--- src/rtl/nmr_bstrm_capture.sv ---
// Bitstream capture: samples the loopback bus and streams it into a FIFO.
// Arms on START, begins on first non-zero word, ends on marker+tail, STOP or limit.
module nmr_bstrm_capture #(
  parameter int BUS_WIDTH  = 32,
  parameter int CNT_WIDTH  = 16,
  parameter int TAIL_WORDS = 4
) (
  input  logic                 CLK,
  input  logic                 RST,
  input  logic                 START,
  input  logic                 STOP,
  input  logic [CNT_WIDTH-1:0] MAX_WORDS,
  input  logic [BUS_WIDTH-1:0] bitstr_in,
  input  logic                 fifo_full,
  output logic [BUS_WIDTH-1:0] fifo_data,
  output logic                 fifo_wrreq,
  output logic                 BUSY,
  output logic                 DONE,
  output logic                 OVERFLOW,
  output logic [CNT_WIDTH-1:0] word_cnt
);

  typedef enum logic [2:0] {
    S_IDLE,
    S_ARM,
    S_CAPT,
    S_TAIL,
    S_DONE
  } state_t;

  localparam logic [CNT_WIDTH-1:0] TAIL_N = CNT_WIDTH'(TAIL_WORDS);
  localparam logic [CNT_WIDTH-1:0] ONE    = CNT_WIDTH'(1);

  state_t               state;
  logic [BUS_WIDTH-1:0] bus_q;
  logic [CNT_WIDTH-1:0] max_q;
  logic [CNT_WIDTH-1:0] tail_cnt;
  logic [CNT_WIDTH-1:0] cnt_inc;
  logic                 wr_ok;
  logic                 lim_hit;
  logic                 marker;
  logic                 bus_nz;

  // Limit only advances on words that actually reach the FIFO.
  always_comb begin
    wr_ok   = !fifo_full;
    cnt_inc = (&word_cnt) ? word_cnt : word_cnt + ONE;
    lim_hit = wr_ok && (max_q != '0) && (cnt_inc == max_q);
    marker  = bus_q[BUS_WIDTH-1];
    bus_nz  = |bus_q;
  end

  always_ff @(posedge CLK) begin
    if (RST) begin
      state      <= S_IDLE;
      bus_q      <= '0;
      max_q      <= '0;
      tail_cnt   <= '0;
      fifo_data  <= '0;
      fifo_wrreq <= 1'b0;
      BUSY       <= 1'b0;
      DONE       <= 1'b0;
      OVERFLOW   <= 1'b0;
      word_cnt   <= '0;
    end else begin
      bus_q      <= bitstr_in;
      fifo_wrreq <= 1'b0;
      unique case (state)
        S_IDLE: begin
          if (START) begin
            state    <= S_ARM;
            BUSY     <= 1'b1;
            word_cnt <= '0;
            OVERFLOW <= 1'b0;
            max_q    <= MAX_WORDS;
          end
        end
        S_ARM, S_CAPT: begin
          if (STOP) begin
            state <= S_DONE;
            BUSY  <= 1'b0;
            DONE  <= 1'b1;
          end else if (state == S_CAPT || bus_nz) begin
            if (wr_ok) begin
              fifo_data  <= bus_q;
              fifo_wrreq <= 1'b1;
              word_cnt   <= cnt_inc;
            end else begin
              OVERFLOW <= 1'b1;
            end
            if (lim_hit || (marker && TAIL_WORDS == 0)) begin
              state <= S_DONE;
              BUSY  <= 1'b0;
              DONE  <= 1'b1;
            end else if (marker) begin
              state    <= S_TAIL;
              tail_cnt <= TAIL_N;
            end else begin
              state <= S_CAPT;
            end
          end
        end
        S_TAIL: begin
          if (STOP) begin
            state <= S_DONE;
            BUSY  <= 1'b0;
            DONE  <= 1'b1;
          end else begin
            if (wr_ok) begin
              fifo_data  <= bus_q;
              fifo_wrreq <= 1'b1;
              word_cnt   <= cnt_inc;
            end else begin
              OVERFLOW <= 1'b1;
            end
            tail_cnt <= tail_cnt - ONE;
            if (tail_cnt == ONE || lim_hit) begin
              state <= S_DONE;
              BUSY  <= 1'b0;
              DONE  <= 1'b1;
            end
          end
        end
        S_DONE: begin
          if (!START) begin
            state <= S_IDLE;
            DONE  <= 1'b0;
          end
        end
        default: begin
          state <= S_IDLE;
          BUSY  <= 1'b0;
          DONE  <= 1'b0;
        end
      endcase
    end
  end

endmodule
--- config.mk ---
export PLATFORM = asap7
export DESIGN_NAME = nmr_bstrm_capture
export DESIGN_NICKNAME = d
export VERILOG_FILES = /design/src/rtl/nmr_bstrm_capture.sv
export SDC_FILE = /design/constraint.sdc
export NUM_CORES = 1
export LEC_CHECK = 0
export BUFFER_PORTS_ARGS = -buffer_cell BUFx4_ASAP7_75t_R
export CAP_MARGIN = 30
export CORE_ASPECT_RATIO = 0.8
export CORE_UTILIZATION = 40
export CORNER = WC
export CTS_CLUSTER_DIAMETER = 40
export CTS_CLUSTER_SIZE = 30
export DETAILED_ROUTE_END_ITERATION = 10
export HOLD_SLACK_MARGIN = 3.0
export SETUP_SLACK_MARGIN = 40.0
export SLEW_MARGIN = 20
export SYNTH_ARGS = -nofsm -noshare
export SYNTH_HDL_FRONTEND = slang
export SYNTH_SLANG_ARGS = --single-unit
export TNS_END_PERCENT = 5
--- constraint.sdc ---
# times in ps, capacitances in fF
create_clock -name CLK -period 1430 [get_ports CLK]
set_input_delay 286 -clock CLK [delete_from_list [all_inputs] [get_ports CLK]]
set_output_delay 286 -clock CLK [all_outputs]
set_load 2 [all_outputs]
# After elaboration in Yosys (flattened, before gate mapping)
# Cells that the tools add are included.
[word_totals] reg_bits=119 word_cells=101 input_bits=53
[op_classes] mux=52 eq_ne=16 bitwise=2 n_addsub=2 n_reduce_logical=19
[ops] cell="two-way mux 16 bit" n=11
[ops] cell="two-way mux 32 bit" n=4
[ops] cell="one-hot mux 32 bit (2 select lines)" n=1
[ops] cell="one-hot mux 16 bit (3 select lines)" n=1
[ops] cell="one-hot mux 16 bit (2 select lines)" n=1
[ops] cell="OR reduction 32 bit" n=1
[ops] cell="two-way mux 1 bit" n=22
[ops] cell="two-way mux 3 bit" n=7
[ops] cell="adder 16 x 1 -> 16 bit, second input constant" n=1
[ops] cell="== test 16 x 1 -> 1 bit, second input constant" n=1
[ops] cell="== test 16 bit" n=1
[ops] cell="AND reduction 16 bit" n=1
[ops] cell="nonzero test 16 bit" n=1
[ops] cell="subtractor 16 x 1 -> 16 bit, second input constant" n=1
[ops] cell="AND reduction 5 bit" n=3
[ops] cell="!= test 2 bit, second input constant" n=7
[ops] cell="one-hot mux 3 bit (4 select lines)" n=1
[ops] cell="!= test 3 bit, second input constant" n=3
[ops] cell="one-hot mux 1 bit (4 select lines)" n=2
[ops] cell="AND reduction 4 bit" n=2
[ops] cell="== test 3 x 2 -> 1 bit, second input constant" n=2
[ops] cell="AND reduction 6 bit" n=1
[ops] cell="== test 3 x 1 -> 1 bit, second input constant" n=1
[ops] cell="== test 3 bit, second input constant" n=1
[ops] cell="11 further kinds" n=14

# Longest topological paths before layout
[depth] ltp_word=8 mapped_depth=13 depth_no_buf=9

# Least setup slack after synthesis
# Ideal clock, no wire load.
[synth_timing] path_kind="reg2reg" startpoint="reg word_cnt[11]" endpoint="reg state[1]" stages_incl_launch_ff=11 setup_slack_ps=666.1 t_arrival_ps=734.1 period_less_slack_ps=763.9 required_ps=1400.1 path_buffers=1 cell_sequence="DFFHQNx1 > BUFx6f > OR5x1 > OR4x2 > OA211x2 > AO222x2 > OR5x1 > OR5x1 > AO22x2 > OR4x1 > AOI21x1"
[synth_between] elab_chain_len=8 word_cells_on_any_way=12
[synth_lines] item="from (decl)" line="20" source="output logic [CNT_WIDTH-1:0] word_cnt"
[synth_lines] item="from (signal assigned)" line="87" source="word_cnt <= cnt_inc;"
[synth_lines] item="from (signal assigned)" line="112" source="word_cnt <= cnt_inc;"
[synth_lines] item="adder 16 x 1 -> 16 bit / AND reduction 16 bit (equally long branches)" line="47" source="cnt_inc = (&word_cnt) ? word_cnt : word_cnt + ONE;"
[synth_lines] item="two-way mux 16 bit (*)" line="47"
[synth_lines] item="== test 16 bit (*)" line="48" source="lim_hit = wr_ok && (max_q != '0) && (cnt_inc == max_q);"
[synth_lines] item="logical AND 1 bit (*)" line="48"
[synth_lines] item="two-way mux 3 bit" line="91" source="if (lim_hit || (marker && TAIL_WORDS == 0)) begin"
[synth_lines] item="two-way mux 3 bit" line="83" source="end else if (state == S_CAPT || bus_nz) begin"
[synth_lines] item="two-way mux 3 bit" line="79" source="if (STOP) begin"
[synth_lines] item="one-hot mux 3 bit (4 select lines)" line="68" source="unique case (state)"
[synth_lines] item="to (signal assigned)" line="71" source="state <= S_ARM;"
[synth_lines] item="to (signal assigned)" line="80" source="state <= S_DONE;"
[synth_lines] item="to (signal assigned)" line="92" source="state <= S_DONE;"
[synth_lines] item="to (decl)" line="34" source="state_t state;"
# Every way passes the cells marked *; elsewhere a longest branch is shown, timed or not. The select of a mux whose other input is x is not followed.
# A chain may end at the register's enable or synchronous reset.

# Worst setup path after layout
[layout_timing] startpoint="reg word_cnt[6]" endpoint="reg tail_cnt[10]"
[layout_between] elab_chain_len=6 word_cells_on_any_way=7
[layout_lines] item="adder 16 x 1 -> 16 bit / AND reduction 16 bit (equally long branches)" line="47"
[layout_lines] item="two-way mux 16 bit (*)" line="47"
[layout_lines] item="== test 16 bit (*)" line="48"
[layout_lines] item="logical AND 1 bit (*)" line="48"
[layout_lines] item="!= test 2 bit (no source line) (*)"
[layout_lines] item="AND reduction 6 bit (no source line) (*)"
[layout_lines] item="to (signal assigned)" line="116" source="tail_cnt <= tail_cnt - ONE;"
[layout_lines] item="to (decl)" line="37" source="logic [CNT_WIDTH-1:0] tail_cnt;"
# Every way passes the cells marked *; elsewhere a longest branch is shown, timed or not.

==> flow_metrics.py <==
metrics = {
    "floorplanning": {
        "fp-row-count": 49,
        "die_area_um2": 286,
        "die_h_um": 15.3,
        "die_w_um": 18.7,
        "core_area_um2": 220,
        "start_util": 0.404,
        "io-pin-count": 105,
    },
    "critical_path": {
        "r2r_cells": 10,
        "r2r-end": "tail_cnt[10]$_SDFFE_PP0P_",
        "cpMostUsedCell": "OA211x2",
        "reg2reg_slack_ps": 535,
        "crit_type": "reg2reg",
        "required_ps": 1541,
        "critical_path_arrival_ps": 1006,
        "worstPathMaxFanout": 22,
        "startpoint_type": "flop",
        "r2r_start": "word_cnt[6]$_SDFFE_PP0P_",
        "slowest_stage": "OR4x2",
        "path_cells": "OR4x1 -> OR4x2 -> OA211x2 -> AO222x2 -> OR5x1 -> AOI22x1 -> NAND2x1 -> BUFx2 -> AND5x1 -> OA211x2",
        "cp-end-kind": "flop",
        "cpPeakStageDelay_ps": 134,
    },
    "cts": {
        "clk_pin_slew_ps": 23,
        "cts_buffers": 17,
        "htree_levels": 4,
        "cts_sinks": 119,
        "clock_latency_ps": 124,
        "cts_resized": 0,
        "cts-root-buf": "BUFx4",
        "clk_path_buf_depth": 2,
        "cts_setup_buffers": 0,
        "cts-hold-fix-buffers": 0,
        "cts_tree": "done",
    },
    "synthesis": {
        "yosysSeqAreaShare": 0.390,
        "async_flop_share": 0,
        "postSynthCellCount": 704,
        "synth_cell_types": 39,
        "yosysWarnings": 1,
        "syn_area_um2": 88.9,
        "ys.flop_type": "DFFHQNx1",
        "avgSynthCellArea_um2": 0.126,
        "synth_fp_nets": 757,
        "ys_seq_elements": 119,
    },
    "routing": {
        "avgRoutedWirePerCell_um": 2.16,
        "drcViolationCount": 0,
        "vias_per_cell": 7.35,
        "antenna_left": 0,
        "drt-pass1-iter-count": 4,
        "vias": 6297,
        "drt_first_iter_violations": 155,
        "routed_wirelength_mm": 1.85,
    },
    "sta": {
        "rsz0062_at_grt": "no",
        "setup_tns_ps": 0,
        "period_share": 0.626,
        "setup-violations-final": 0,
        "fmax_ghz": 1.12,
        "hold_violations": 0,
        "slew_viol_final": 0,
        "finalClockSkew_ps": 9.04,
        "slew_headroom": 0.355,
        "finalCriticalPeriod_ps": 895,
        "worstMarginPinSlew_ps": 206,
    },
    "place": {
        "place.port_buffers": 104,
        "routabilityCongestion": 0.580,
        "place_inst": 819,
        "dpl.hpwl_mm": 1.38,
    },
    "global_route": {
        "first_global_vias": 5716,
        "grt_usage": 0.0802,
        "grt_pass1_wl_mm": 2.89,
        "globalRoute.totalOverflow": 0,
        "grt_max_degree": 56,
    },
    "cells_and_area": {
        "layout-drive-gt1-share": 0.412,
        "finalNetCount": 799,
        "multi_input_area_um2": 44.0,
        "antenna_cells": 0,
        "area_growth_pct": 16.3,
        "fin_cells": 857,
        "ff_latch_area_um2": 34.7,
        "fillerInstances": 1081,
    },
    "worst_hold_path": {
        "holdPathEnd": "BUSY$_SDFFE_PP0P_",
        "whs_path_depth": 1,
        "min_from": "BUSY$_SDFFE_PP0P_",
        "hp-class": "reg2reg",
    },
    "run_status": {
        "status": "finished clean",
    },
    "pwr": {
        "irDropWorstVdd_mv": 1.33,
        "leakagePower_nw": 1430,
        "powerDensity_nw_per_um2": 2490,
    },
    "run": {
        "maxCapViolCount": 0,
    },
}
## through the flow
| step | setup slack (ps) | util | hold slack (ps) | total power (W) | instance area (um^2) |
|---|---|---|---|---|---|
| 6_report | 535 | 0.470 | 86.6 | 0.000258 | 103 |
| 5_1_grt | 521 | 0.470 | 91.0 | 0.000265 | 103 |
| 4_1_cts | 549 | 0.465 | 86.7 | 0.000258 | 102 |
| 3_5_place_dp | 559 | 0.436 | 86.2 | 0.000158 | 95.9 |
| 3_3_place_gp | 571 | 0.436 | 85.7 | 0.000158 | 95.9 |
| 2_1_floorplan | 666 | - | 81.0 | 0.000150 | 88.9 |
## cell usage in the layout, fill, tap and decap left out, types with 4 or more instances in the layout
| master | count |
|---|---|
| XOR2x2 | 7 |
| AO21x1 | 34 |
| AND5x1 | 11 |
| OR2x2 | 7 |
| DFFHQNx1 | 119 |
| OR4x1 | 12 |
| OR3x1 | 19 |
| BUFx24 | 4 |
| BUFx4 | 105 |
| BUFx2 | 5 |
| XNOR2x2 | 11 |
| OR5x1 | 9 |
| OA31x2 | 4 |
| AND3x1 | 22 |
| INVx1 | 76 |
| OAI21x1 | 5 |
| OA21x2 | 21 |
| AND4x1 | 18 |
| AOI21x1 | 16 |
| NAND2x1 | 64 |
| OA211x2 | 57 |
| NOR2x1 | 18 |
| NOR3x1 | 6 |
| BUFx10 | 17 |
| AND2x2 | 53 |
## worst max-delay path by stage
stage / cells past startpoint / slack, ps / startpoint / to
after floorplan: 10 / 666 / word_cnt[11]$_SDFFE_PP0P_ / state[1]$_SDFFE_PP0P_
after global placement: 9 / 571 / word_cnt[6]$_SDFFE_PP0P_ / state[1]$_SDFFE_PP0P_
after detailed placement: 10 / 559 / word_cnt[6]$_SDFFE_PP0P_ / tail_cnt[10]$_SDFFE_PP0P_
after CTS: 10 / 549 / word_cnt[6]$_SDFFE_PP0P_ / tail_cnt[10]$_SDFFE_PP0P_
after global routing: 10 / 521 / word_cnt[6]$_SDFFE_PP0P_ / tail_cnt[10]$_SDFFE_PP0P_
final: 10 / 535 / word_cnt[6]$_SDFFE_PP0P_ / tail_cnt[10]$_SDFFE_PP0P_
## state kept, by name, indices dropped and copies added, names as in the netlist
name / flops
BUSY: 1
DONE: 1
OVERFLOW: 1
bus_q: 32
fifo_data: 32
fifo_wrreq: 1
max_q: 16
state: 3
tail_cnt: 16
word_cnt: 16
## Yosys cell counts (all sizes together), types with 3 or more instances
library cell  count  area share
XNOR2            11       0.020
OAI21             5      0.0066
AND3             22       0.022
OR2               7      0.0069
INV              77       0.038
AOI21            16       0.021
XOR2              7       0.013
OA211            57       0.075
BUF              91       0.076
AO21             34       0.033
OR4              13       0.015
AND4             18       0.021
NAND3             3      0.0054
AND2             53       0.052
OA31              4      0.0098
OR3              19       0.019
AND5             11       0.014
NOR2             18       0.018
DFFHQN          119        0.39
NAND2            64       0.063
OR5               9       0.012
OA21             21       0.024
NOR3              6       0.011
OAI22             3      0.0049
## per-layer routing
metal,wire length [um],global-route usage
M2,790,0.196
M3,804,0.139
M4,189,0.0359
M5,68,0.0251
M6,0,0
M7,0,0
## report_power, final
group          leakage, nW  internal (W)  switching (W)  total (W)
Sequential             321     0.0000897     0.00000642  0.0000964
Clock                  127     0.0000653      0.0000355   0.000101
Combinational          987     0.0000301      0.0000294  0.0000605
## area by class of cell
type,instances,area share
multi-input combinational,417,0.426
sequential,119,0.336
timing repair buffer,114,0.116
clock buffer,24,0.0520
inverter,77,0.0329
tap,98,0.0276
clock inverter,8,0.00987
## worst max-delay path, delay by kind of cell (launching register included)
family / cells / cell delay, ps
compound gates: 4 / 234
simple gates: 5 / 451
buf+inv: 1 / 72
flops: 1 / 112
## cell families after synthesis
| family | after synthesis | share of synthesized area |
|---|---|---|
| simple gates | 243 | 0.258 |
| flops | 119 | 0.390 |
| xor+xnor | 18 | 0.0325 |
| compound gates | 156 | 0.204 |
| buf+inv | 168 | 0.114 |
Power figures use the tool's default switching activity.
